$ cat src/rtl/calc_sequenciador_if.sv
// Bus bundle between the host, the program sequencer and the accumulator calculator.
// The slave modport is the sequencer's view; master is the host/calculator side.
interface calc_sequenciador_if #(
  parameter int AW = 4
);
  logic          wr_en;
  logic [AW-1:0] wr_addr;
  logic [10:0]   wr_data;
  logic          start;
  logic [AW:0]   len;
  logic          clr;
  logic          abort;
  logic [2:0]    calc_codigo;
  logic [7:0]    calc_entrada;
  logic [7:0]    calc_saida;
  logic          busy;
  logic          done;
  logic [7:0]    result;

  modport slave (
    input  wr_en, wr_addr, wr_data, start, len, clr, abort, calc_saida,
    output calc_codigo, calc_entrada, busy, done, result
  );

  modport master (
    output wr_en, wr_addr, wr_data, start, len, clr, abort, calc_saida,
    input  calc_codigo, calc_entrada, busy, done, result
  );
endinterface

$ cat src/rtl/calc_sequenciador.sv
// Replays a small {codigo, entrada} program into the accumulator calculator,
// optionally zeroing the accumulator first, then reads back the final value.
module calc_sequenciador #(
  parameter int AW = 4
) (
  input logic                 clk,
  input logic                 rst,
  calc_sequenciador_if.slave  bus
);
  localparam int          DEPTH  = 2 ** AW;
  localparam logic [AW:0] MAXLEN = (AW + 1)'(DEPTH);

  typedef enum logic [2:0] {
    S_IDLE,
    S_CLR_RD,
    S_CLR_WT,
    S_CLR_SUB,
    S_RUN,
    S_FIN_RD,
    S_FIN_WT,
    S_DONE
  } state_t;

  state_t      r_state;
  logic [10:0] r_mem [DEPTH];
  logic [AW:0] r_pc;
  logic [AW:0] r_len;
  logic [2:0]  r_codigo;
  logic [7:0]  r_entrada;
  logic [7:0]  r_result;
  logic        r_done;

  logic [AW:0] w_lenSat;
  logic        w_memWe;
  logic [10:0] w_firstWord;
  logic [10:0] w_pcWord;

  assign w_lenSat    = (bus.len > MAXLEN) ? MAXLEN : bus.len;
  assign w_memWe     = (r_state == S_IDLE) && bus.wr_en;
  assign w_firstWord = r_mem[0];
  assign w_pcWord    = r_mem[r_pc[AW-1:0]];

  // Program memory survives reset; it only accepts writes while idle.
  always_ff @(posedge clk) begin
    if (w_memWe) begin
      r_mem[bus.wr_addr] <= bus.wr_data;
    end
  end

  always_ff @(posedge clk or posedge rst) begin
    if (rst) begin
      r_state   <= S_IDLE;
      r_codigo  <= 3'b000;
      r_entrada <= 8'd0;
      r_done    <= 1'b0;
      r_result  <= 8'd0;
      r_pc      <= '0;
      r_len     <= '0;
    end else begin
      r_done <= 1'b0;
      if (bus.abort && (r_state != S_IDLE)) begin
        r_state   <= S_IDLE;
        r_codigo  <= 3'b000;
        r_entrada <= 8'd0;
      end else begin
        case (r_state)
          S_IDLE: begin
            r_codigo  <= 3'b000;
            r_entrada <= 8'd0;
            if (bus.start) begin
              r_len <= w_lenSat;
              r_pc  <= '0;
              if (bus.clr) begin
                r_state  <= S_CLR_RD;
                r_codigo <= 3'b011;
              end else if (w_lenSat != '0) begin
                r_state                <= S_RUN;
                {r_codigo, r_entrada}  <= w_firstWord;
                r_pc                   <= (AW + 1)'(1);
              end else begin
                r_state  <= S_FIN_RD;
                r_codigo <= 3'b011;
              end
            end
          end
          S_CLR_RD: begin
            r_state   <= S_CLR_WT;
            r_codigo  <= 3'b111;
            r_entrada <= 8'd0;
          end
          // The read-back value lands on saida now; subtracting it zeroes the accumulator.
          S_CLR_WT: begin
            r_state   <= S_CLR_SUB;
            r_codigo  <= 3'b010;
            r_entrada <= bus.calc_saida;
          end
          S_CLR_SUB: begin
            if (r_len != '0) begin
              r_state               <= S_RUN;
              {r_codigo, r_entrada} <= w_firstWord;
              r_pc                  <= (AW + 1)'(1);
            end else begin
              r_state   <= S_FIN_RD;
              r_codigo  <= 3'b011;
              r_entrada <= 8'd0;
            end
          end
          S_RUN: begin
            if (r_pc == r_len) begin
              r_state   <= S_FIN_RD;
              r_codigo  <= 3'b011;
              r_entrada <= 8'd0;
            end else begin
              {r_codigo, r_entrada} <= w_pcWord;
              r_pc                  <= r_pc + (AW + 1)'(1);
            end
          end
          S_FIN_RD: begin
            r_state   <= S_FIN_WT;
            r_codigo  <= 3'b111;
            r_entrada <= 8'd0;
          end
          S_FIN_WT: begin
            r_state   <= S_DONE;
            r_result  <= bus.calc_saida;
            r_done    <= 1'b1;
            r_codigo  <= 3'b000;
            r_entrada <= 8'd0;
          end
          S_DONE: begin
            r_state   <= S_IDLE;
            r_codigo  <= 3'b000;
            r_entrada <= 8'd0;
          end
          default: begin
            r_state   <= S_IDLE;
            r_codigo  <= 3'b000;
            r_entrada <= 8'd0;
          end
        endcase
      end
    end
  end

  assign bus.calc_codigo  = r_codigo;
  assign bus.calc_entrada = r_entrada;
  assign bus.busy         = (r_state != S_IDLE);
  assign bus.done         = r_done;
  assign bus.result       = r_result;
endmodule

$ cat src/flat_wrapper.sv
// flat-port wrapper written by rule: the top's interface ports become plain ports
module calc_sequenciador_flat 
#(
  parameter int AW = 4
)
  (clk, rst, bus_wr_en, bus_wr_addr, bus_wr_data, bus_start, bus_len, bus_clr, bus_abort, bus_calc_saida, bus_calc_codigo, bus_calc_entrada, bus_busy, bus_done, bus_result);
  calc_sequenciador_if #(.AW(AW)) bus_i ();
  input logic clk;
  input logic rst;
  input wire logic [$bits(bus_i.wr_en)-1:0] bus_wr_en;
  input wire logic [$bits(bus_i.wr_addr)-1:0] bus_wr_addr;
  input wire logic [$bits(bus_i.wr_data)-1:0] bus_wr_data;
  input wire logic [$bits(bus_i.start)-1:0] bus_start;
  input wire logic [$bits(bus_i.len)-1:0] bus_len;
  input wire logic [$bits(bus_i.clr)-1:0] bus_clr;
  input wire logic [$bits(bus_i.abort)-1:0] bus_abort;
  input wire logic [$bits(bus_i.calc_saida)-1:0] bus_calc_saida;
  output wire logic [$bits(bus_i.calc_codigo)-1:0] bus_calc_codigo;
  output wire logic [$bits(bus_i.calc_entrada)-1:0] bus_calc_entrada;
  output wire logic [$bits(bus_i.busy)-1:0] bus_busy;
  output wire logic [$bits(bus_i.done)-1:0] bus_done;
  output wire logic [$bits(bus_i.result)-1:0] bus_result;
  assign bus_i.wr_en = bus_wr_en;
  assign bus_i.wr_addr = bus_wr_addr;
  assign bus_i.wr_data = bus_wr_data;
  assign bus_i.start = bus_start;
  assign bus_i.len = bus_len;
  assign bus_i.clr = bus_clr;
  assign bus_i.abort = bus_abort;
  assign bus_i.calc_saida = bus_calc_saida;
  assign bus_calc_codigo = bus_i.calc_codigo;
  assign bus_calc_entrada = bus_i.calc_entrada;
  assign bus_busy = bus_i.busy;
  assign bus_done = bus_i.done;
  assign bus_result = bus_i.result;
  calc_sequenciador #(.AW(AW)) u_core (.clk(clk), .rst(rst), .bus(bus_i));
endmodule
$ cat config.mk
export PLATFORM = ihp-sg13g2
export DESIGN_NAME = calc_sequenciador_flat
export DESIGN_NICKNAME = d
export VERILOG_FILES = /design/src/rtl/calc_sequenciador_if.sv /design/src/rtl/calc_sequenciador.sv /design/src/flat_wrapper.sv
export SDC_FILE = /design/constraint.sdc
export NUM_CORES = 1
export LEC_CHECK = 0
export BUFFER_PORTS_ARGS = -buffer_cell sg13g2_buf_2
export CORE_UTILIZATION = 25
export DETAILED_ROUTE_END_ITERATION = 12
export PLACE_DENSITY_LB_ADDON = 0.25
export REMOVE_ABC_BUFFERS = 1
export SYNTH_ARGS = -nofsm -noshare
export SYNTH_HDL_FRONTEND = slang
export SYNTH_SLANG_ARGS = --single-unit
$ cat constraint.sdc
create_clock -name clk -period 2.6 [get_ports clk]
set_clock_uncertainty 0.15 [all_clocks]
set_input_delay 0.13 -clock clk [delete_from_list [all_inputs] [get_ports clk]]
set_output_delay 0.13 -clock clk [all_outputs]
set_load 0.02 [all_outputs]
==> impl_metrics.json, run 1 <==
{
  "outcome": "finished, final reports clean",
  "drc_errors": 0,
  "power-per-cell-area_nw_per_um2": 568,
  "timing.final.crit_period_ns": 1.86,
  "area.sequential_sq_um": 10200,
  "post_cts.repair.setup_buffers": 0,
  "stdcell_area_sq_um": 21900,
  "dieHeight_microns": 307,
  "timing.critical_path.from": "u_core.r_state[2]",
  "finalCritPeriodShare": 0.716,
  "clk_pin_slew_worst_paths_ns": 0.03,
  "clock_latency_ns": 0.30,
  "grt_pass1_vias": 7062,
  "grt_max_degree": 9,
  "drc_marker_count_from_the_first_detailed_route_iteration": 214,
  "endpoint_of_the_lowest_slack_register_to_register_path": "u_core.r_mem[15][0]",
  "critical_path_required_ns": 2.63,
  "nFillCells": 4698,
  "dp_slack_ns": 0.693,
  "multi_input_area_sq_um": 7320,
  "ant_nets": 0,
  "ir_drop_v": 0.00545,
  "cts_tree": "built",
  "post_cts.resized_instances": 0,
  "max_cap_viol_count": 0,
  "timing.critical_path.cells": "or2_1 -> nor2_2 -> nand3_1 -> nor2_1 -> buf_1 -> mux2_1",
  "worst-endpoint-arrival_ns": 1.89,
  "leakagePower_nw": 3320,
  "startpoint_type": "flop",
  "std_cell_rows": 71,
  "cts-buffers-inserted": 32,
  "track_usage": 0.0497,
  "synth.cell_area_sq_um": 18400,
  "setup_slack_ns": 0.737,
  "slowest_stage": "buf_1",
  "timing_worst_setup_path_type": "flop to flop",
  "die_area_sq_um": 93900,
  "synth.yosys.seq_area_share": 0.556,
  "grt_pass1_wl_microns": 53600,
  "worst_slew_pin_slew_ns": 0.467,
  "gr-total-overflow": 0,
  "cts_max_level": 2,
  "final_layout_size_suffix_gt1_frac": 0.100,
  "crit_buf_inv": 1,
  "fmax_ghz": 0.537,
  "placed_area_sq_um": 20000,
  "drt_first_pass_iters": 4,
  "die-width_microns": 307,
  "area_growth_pct": 18.6,
  "grt_setup_unrepaired": "false",
  "synth_cells": 760,
  "antenna-diode-count": 0,
  "top_library_cells_by_usage_in_the_layout_fill_and_taps_aside": "mux2_1, dfrbpq_1, tiehi, buf_1, buf_2",
  "worst_slew_margin_rel": 0.814,
  "fin_tns_setup_ns": 0,
  "vias_per_cell": 5.93,
  "portBuffers": 54,
  "synth.distinct_cells": 32,
  "gate_family_responsible_for_the_most_delay_along_the_worst_path": "simple AND/OR/NAND/NOR gates",
  "detail_route.wl_per_cell_microns": 33.6,
  "final_max_slew_viol_count": 0,
  "gp_congestion": 0.447,
  "layout_commonest_cell": "mux2_1",
  "placedCellCount": 997,
  "critical_path.max_fanout": 8,
  "timing_hold_violations_final": 0,
  "antenna_found_initial": 0,
  "holdBufCountCts": 26,
  "floorplan.core_area_sq_um": 72800,
  "detailroute.via_count": 6279,
  "detailed_place_hpwl_microns": 27100,
  "layout.cells.non_filler": 1058,
  "start_util": 0.253,
  "setup_violations": 0,
  "final_routed_wirelength_microns": 35500,
  "setup.worst_path.end_class": "flop",
  "final_core_utilization": 0.300,
  "ys_ff_latch": 209,
  "cts_sinks": 209,
  "yosysWarnings": 1,
  "nets": 1091,
  "timing.hold.worst.class": "input pin to async pin",
  "post_synth.cell_area_avg_sq_um": 24.2,
  "cts-root-buf": "buf_8",
  "fanout_violations": 0,
  "r2r-start": "u_core.r_state[2]",
  "floorplan.io_pins": 55,
  "cpPeakStageDelay_ns": 0.35,
  "floorplan.tapcells": 0,
  "reg2reg_depth": 6,
  "max-clock-path-buffers": 3,
  "ff2ff_setup_slack_ns": 0.74
}
## synthesized netlist by cell type
| library cell | count | area [sq um] |
|---|---|---|
| xnor2_1 | 6 | 87.1 |
| or4_1 | 2 | 29.0 |
| buf_2 | 18 | 163 |
| inv_1 | 11 | 59.9 |
| a221oi_1 | 6 | 87.1 |
| nand4_1 | 1 | 10.9 |
| nand3_1 | 11 | 99.8 |
| and3_1 | 1 | 12.7 |
| nand2_1 | 24 | 174 |
| tiehi | 1 | 7.26 |
| nand3b_1 | 4 | 50.8 |
| nor3_1 | 9 | 81.6 |
| dfrbpq_1 | 209 | 10200 |
| mux4_1 | 38 | 1450 |
| nand2b_1 | 25 | 227 |
| o21ai_1 | 24 | 218 |
| mux2_1 | 210 | 3810 |
| buf_4 | 6 | 87.1 |
| or3_1 | 2 | 25.4 |
| nor4_2 | 2 | 43.5 |
| nor2b_1 | 9 | 81.6 |
| buf_1 | 37 | 269 |
| a21oi_2 | 1 | 14.5 |
| and2_1 | 11 | 99.8 |
| nor2_1 | 31 | 225 |
| nor4_1 | 2 | 21.8 |
| buf_8 | 12 | 283 |
| a22oi_1 | 10 | 108 |
| a21o_1 | 7 | 88.9 |
| nor2_2 | 2 | 21.8 |
| or2_1 | 3 | 27.2 |
| a21oi_1 | 25 | 227 |
## kinds of logic after synthesis
family / count (synthesis) / synth area share
flops: 209 / 0.556
xor+xnor: 6 / 0.00473
other cells: 1 / 0.000394
simple gates: 139 / 0.0669
buf+inv: 84 / 0.0468
mux: 248 / 0.285
compound gates: 73 / 0.0403
## sequential cells by signal, summed over array words and instances, names as in the netlist
register / count
u_core.bus.done: 1
u_core.bus.calc_codigo: 3
u_core.r_pc: 5
u_core.r_mem: 176
u_core.r_state: 3
u_core.r_len: 5
u_core.bus.calc_entrada: 8
u_core.bus.result: 8
## through the flow
stage	hold WS [ns]	power, mW
2_1_floorplan	0.0327	8.95
3_3_place_gp	0.156	9.77
3_5_place_dp	0.159	9.78
4_1_cts	0.00973	12.5
5_1_grt	0.0136	13.0
6_report	0.0161	12.4
## area by class of cell
class,instances,area share
clock buffers,34,0.0656
repair buffers,161,0.0698
inverters,11,0.00274
clock inverters,1,0.000249
multi-input cells,466,0.335
flip-flops and latches,209,0.468
tie cells,176,0.0584
## worst max-delay path by stage
stage                           endpoint  slack, ns  depth (start not counted)
floorplan                 u_core.r_pc[4]      0.002                          5
CTS                 u_core.r_mem[15][10]       0.67                          6
detailed placement  u_core.r_mem[15][10]       0.69                          6
global placement    u_core.r_mem[15][10]       0.76                          6
global route        u_core.r_mem[15][10]       0.54                          6
finish               u_core.r_mem[15][0]       0.74                          6
## layer usage
layer / wire, microns / track usage / vias to the layer above / part of all wire
Metal1: - / - / 3348 / -
Metal2: 18100 / 0.112 / 2876 / 0.51
Metal3: 17300 / 0.0888 / 49 / 0.49
Metal4: 147 / 0 / 6 / 0.0041
Metal5: 15 / 0 / - / 0.00042
## where the power goes
part           internal [mW]  total, mW  switching [mW]
logic                   1.78       3.08            1.30
clock network           1.75       2.71           0.954
registers               6.14       6.63           0.488
total                   9.67       12.4            2.74
Power figures use the tool's default switching activity.
==> inputs of run 2 (changes only) <==
==> constraint.sdc (replaced) <==
create_clock -name clk -period 1.85 [get_ports clk]
set_clock_uncertainty 0.15 [all_clocks]
set_input_delay 0.0925 -clock clk [delete_from_list [all_inputs] [get_ports clk]]
set_output_delay 0.0925 -clock clk [all_outputs]
set_load 0.02 [all_outputs]
==> run 2 against run 1 <==
Sequential share of layout area fell by 0.63 points. Combinational power rose by 43%. Core utilization rose by 0.41 points. Global-route usage rose by 0.083 points. Worst setup slack got worse by 0.60 ns.
==> impl_metrics.json, run 2 (synthesis results as in run 1) <==
{
  "grt_setup_unrepaired": "false",
  "gp_congestion": 0.447,
  "fin_tns_setup_ns": 0,
  "leakagePower_nw": 3300,
  "max_cap_viol_count": 0,
  "dp_slack_ns": 0.202,
  "dr_wl_metal4_microns": 578,
  "outcome": "finished, final reports clean",
  "timing_worst_setup_path_type": "flop to flop",
  "post_cts.repair.setup_buffers": 0,
  "start_util": 0.253,
  "vias_per_cell": 5.98,
  "setup.worst_path.end_class": "flop",
  "portBuffers": 54,
  "clk_pin_slew_worst_paths_ns": 0.03,
  "worst_slew_pin_slew_ns": 0.373,
  "swShare": 0.220,
  "top_library_cells_by_usage_in_the_layout_fill_and_taps_aside": "mux2_1, dfrbpq_1, tiehi, buf_1, buf_2",
  "worst_slew_margin_rel": 0.851,
  "cts-buffers-inserted": 32,
  "clock_latency_ns": 0.30,
  "p_seq_frac": 0.533,
  "metal2_wire_length_microns": 18400,
  "area_growth_pct": 20.3,
  "grt_max_degree": 9,
  "timing.hold.worst.class": "input pin to flop",
  "largest_register_ff_count": 176,
  "cts_max_level": 2,
  "internal_power_mw": 13.7,
  "cts_tree": "built",
  "grt_pass1_wl_microns": 54000,
  "holdBufCountCts": 27,
  "floorplan.io_pins": 55,
  "max-clock-path-buffers": 3,
  "std_cell_rows": 71,
  "ant_nets": 0,
  "final_core_utilization": 0.304,
  "critical_path_required_ns": 1.88,
  "startpoint_type": "flop",
  "floorplan.tapcells": 0,
  "setup_violations": 0,
  "critical_path.max_fanout": 7,
  "die-width_microns": 307,
  "total_power_mw": 17.5,
  "layout_commonest_cell": "mux2_1",
  "dr_wl_metal3_microns": 17500,
  "timing_hold_violations_final": 0,
  "detail_route.wl_per_cell_microns": 33.6,
  "track_usage": 0.0505,
  "dieHeight_microns": 307,
  "fanout_violations": 0,
  "final_routed_wirelength_microns": 36400,
  "fmax_ghz": 0.585,
  "floorplan.core_area_sq_um": 72800,
  "cts-root-buf": "buf_8",
  "die_area_sq_um": 93900,
  "drt_first_pass_iters": 4,
  "final_max_slew_viol_count": 0,
  "worst-endpoint-arrival_ns": 1.74,
  "power.combinational.fraction": 0.250,
  "power.clock.fraction": 0.216,
  "gr-total-overflow": 0,
  "nFillCells": 4701,
  "post_cts.resized_instances": 0,
  "detailed_place_hpwl_microns": 28000,
  "antenna_found_initial": 0,
  "regMostFlops": "u_core.r_mem",
  "power-per-cell-area_nw_per_um2": 791,
  "nets": 1117,
  "drc_marker_count_from_the_first_detailed_route_iteration": 235,
  "ir_drop_v": 0.00615,
  "worst_hold_slack_across_all_endpoints_ns": 0.0233,
  "detailroute.via_count": 6487,
  "cts_sinks": 209,
  "p_sw_mw": 3.86,
  "grt_pass1_vias": 7133,
  "timing.final.crit_period_ns": 1.71,
  "setup_slack_ns": 0.140,
  "final_layout_size_suffix_gt1_frac": 0.104,
  "antenna-diode-count": 0,
  "drc_errors": 0,
  "finalCritPeriodShare": 0.924
}
==> run 2: worst max-delay path, cell delays in order, from the launching register on <==
cell,delay (ns)
dfrbpq_1,0.21
or2_1,0.15
buf_1,0.15
nor2_2,0.17
buf_1,0.21
nand2b_1,0.13
o21ai_1,0.05
dlygate4sd3_1,0.38
==> run 2: final timing paths <==
check	start	to	slack (ns)	cells after the start
worst min register to register	u_core.r_mem[1][3]	u_core.r_mem[1][3]	0.16	1
worst min-delay path	bus_wr_data[7]	u_core.r_mem[4][7]	0.02	3
min in group asynchronous	rst	u_core.bus.calc_codigo[0]	0.04	2
worst max register to register	u_core.r_state[0]	u_core.r_state[2]	0.14	7
max in group asynchronous	rst	u_core.bus.calc_entrada[6]	1.22	3
worst max-delay path	u_core.r_state[0]	u_core.r_state[2]	0.14	7
==> run 2: power by group through the flow <==
stage	clock network, mW	registers (mW)	logic (mW)
after floorplan	0	9.50	3.08
after global placement	0	9.45	4.34
after detailed placement	0	9.44	4.37
after CTS	3.86	9.39	4.44
after global routing	4.02	9.53	4.78
final	3.80	9.35	4.39
==> run 2: metal layers <==
metal   global-route usage  part of all wire  up-vias
Metal3              0.0893              0.48       80
Metal2               0.115              0.50     3000
Metal5                   0                 0        -
Metal4                   0             0.016        0
Metal1                   -                 -     3407
==> run 2: area by class of cell <==
type                       instances  area, sq um  share of cell area
clock inverter                     1         5.44            0.000246
inverter                          11         59.9             0.00270
sequential                       209        10200               0.462
timing repair buffer             187         1830              0.0824
clock buffer                      34         1430              0.0647
tie                              176         1280              0.0576
multi-input combinational        466         7320               0.330
==> run 2: per-stage QoR <==
stage               cells  cell area [sq um]
CTS                  1084              22200
floorplan             862              18900
detailed placement   1022              20300
global route         1084              22200
global placement     1022              20300
finish               1084              22200
==> inputs of run 3 (changes only) <==
--- a/config.mk
+++ b/config.mk
@@ -6,6 +6,8 @@
 export NUM_CORES = 1
 export LEC_CHECK = 0
 export BUFFER_PORTS_ARGS = -buffer_cell sg13g2_buf_2
+export CELL_PAD_IN_SITES_DETAIL_PLACEMENT = 1
+export CELL_PAD_IN_SITES_GLOBAL_PLACEMENT = 2
 export CORE_UTILIZATION = 25
 export DETAILED_ROUTE_END_ITERATION = 12
 export PLACE_DENSITY_LB_ADDON = 0.25
==> run 3 against run 2 <==
Die area stayed put. Worst setup slack better by 0.0039 ns. Final area hardly changed. Critical path depth stayed put. Sequential cell count stayed put. Routed wire length is 5.6% higher. Sequential power hardly changed. Non-clock buffer count is 4 higher.
==> impl_metrics.json, run 3 (synthesis results as in run 1) <==
{
  "outcome": "finished, final reports clean",
  "worstHoldPathCells": 4,
  "cts-root-buf": "buf_8",
  "cts_tree": "built",
  "endpoint_of_the_lowest_slack_register_to_register_path": "u_core.r_state[2]",
  "ff2ff_setup_slack_ns": 0.14,
  "nets": 1121,
  "gp_congestion": 0.444,
  "top_library_cells_by_usage_in_the_layout_fill_and_taps_aside": "mux2_1, dfrbpq_1, tiehi, buf_1, buf_2",
  "die_area_sq_um": 93900,
  "largest_register_ff_count": 176,
  "critical_path.max_fanout": 8,
  "timing_hold_violations_final": 0,
  "drc_errors": 0,
  "placed_area_sq_um": 20200,
  "clk_pin_slew_worst_paths_ns": 0.03,
  "worst-endpoint-arrival_ns": 1.74,
  "grt_setup_unrepaired": "false",
  "regMostFlops": "u_core.r_mem",
  "crit_buf_inv": 3,
  "startpoint_type": "flop",
  "floorplan.io_pins": 55,
  "antenna-diode-count": 0,
  "reg2reg_depth": 7,
  "grt_max_degree": 9,
  "power-per-cell-area_nw_per_um2": 795,
  "detailed_place_hpwl_microns": 29400,
  "std_cell_rows": 71,
  "timing.final.crit_period_ns": 1.71,
  "cpPeakStageDelay_ns": 0.40,
  "dp_slack_ns": 0.178,
  "cts_sinks": 209,
  "max-clock-path-buffers": 3,
  "gr-total-overflow": 0,
  "start_util": 0.253,
  "antenna_found_initial": 0,
  "area_growth_pct": 20.3,
  "clock_latency_ns": 0.30,
  "dieHeight_microns": 307,
  "setup_violations": 0,
  "setup.worst_path.end_class": "flop",
  "layout_commonest_cell": "mux2_1",
  "final_routed_wirelength_microns": 38500,
  "cts_max_level": 2,
  "grt_pass1_wl_microns": 57900,
  "grt_pass1_vias": 7497,
  "gate_family_responsible_for_the_most_delay_along_the_worst_path": "buffers and inverters",
  "worst_hold_startpoint": "bus_wr_addr[1]",
  "setup_slack_ns": 0.144,
  "drt_first_pass_iters": 4,
  "floorplan.tapcells": 0,
  "fin_tns_setup_ns": 0,
  "detailroute.via_count": 6381,
  "vias_per_cell": 5.86,
  "final_layout_size_suffix_gt1_frac": 0.104,
  "detail_route.wl_per_cell_microns": 35.3,
  "final_max_slew_viol_count": 0,
  "slowest_stage": "dlygate4sd3_1",
  "floorplan.core_area_sq_um": 72800,
  "critical_path_required_ns": 1.88,
  "fmax_ghz": 0.586,
  "timing.critical_path.cells": "buf_2 -> nand2b_1 -> nor2_2 -> buf_2 -> nand2b_1 -> o21ai_1 -> dlygate4sd3_1",
  "track_usage": 0.0541,
  "finalCritPeriodShare": 0.922,
  "cts-buffers-inserted": 32,
  "timing.hold.worst.class": "input pin to flop",
  "nFillCells": 4934,
  "max_cap_viol_count": 0,
  "ant_nets": 0,
  "worst_slew_pin_slew_ns": 0.391,
  "fanout_violations": 0,
  "worst_slew_margin_rel": 0.844,
  "r2r-start": "u_core.r_state[1]",
  "stdcell_area_sq_um": 22200,
  "timing_worst_setup_path_type": "flop to flop",
  "portBuffers": 54,
  "leakagePower_nw": 3230,
  "die-width_microns": 307,
  "worst_min_delay_path_endpoint": "u_core.r_mem[10][3]",
  "drc_marker_count_from_the_first_detailed_route_iteration": 160,
  "ir_drop_v": 0.0103
}
-- run 3: cell types whose count changed in the layout (fill, tap and decap cells not counted), sizes merged --
cell and delta:
buf +2, dlygate4sd3 +2
-- run 3: power by group --
part / total [mW] / switching (mW) / internal, mW
registers: 9.32 / 0.684 / 8.64
clock network: 3.83 / 1.36 / 2.46
logic: 4.48 / 1.91 / 2.57
-- run 3: area by class of cell --
cell class,count,area (sq um),area share
Clock buffer,34,1430,0.0647
Clock inverter,1,5.44,0.000246
Inverter,11,59.9,0.00270
Multi-Input combinational cell,466,7320,0.330
Sequential cell,209,10200,0.462
Tie cell,176,1280,0.0576
Timing Repair Buffer,191,1830,0.0825
-- run 3: stage by stage --
stage,instances,power (mW),hold slack [ns],util
detailed placement,1022,13.9,0.148,0.278
global placement,1022,13.9,0.146,0.278
global route,1088,18.5,0.0713,0.305
CTS,1086,17.8,0.0556,0.304
floorplan,862,12.6,-0.00478,-
finish,1088,17.6,0.0696,0.305
-- run 3: tightest hold or removal path, delay by kind of cell --
kind          cells  cell delay [ns]
buf+inv           1             0.10
mux               1             0.10
simple gates      2             0.18
-- run 3: layer usage --
metal | GRT usage | part of all wire | vias up | wire (microns)
Metal5 | 0 | 0 | - | 0
Metal4 | 0 | 0.010 | 0 | 384
Metal3 | 0.0951 | 0.48 | 28 | 18600
Metal2 | 0.123 | 0.51 | 2942 | 19500
Metal1 | - | - | 3411 | -
-- run 3: worst max path at each step --
stage                            from             endpoint  slack, ns  cells past startpoint
floorplan              u_core.r_pc[0]       u_core.r_pc[4]      -0.75                      5
global placement    u_core.r_state[1]  u_core.r_mem[12][3]       0.19                      6
detailed placement  u_core.r_state[1]  u_core.r_mem[14][5]       0.18                      6
CTS                 u_core.r_state[1]    u_core.r_state[2]       0.05                      7
global route        u_core.r_state[1]    u_core.r_state[2]       0.01                      7
finish              u_core.r_state[1]    u_core.r_state[2]       0.14                      7
-- run 3: repair_timing --
item,4_1_cts,5_1_grt
hold endpoints to repair,71,0
setup buffers,0,2
gates resized for setup,0,2
setup endpoints to repair,0,1
hold buffers,29,0
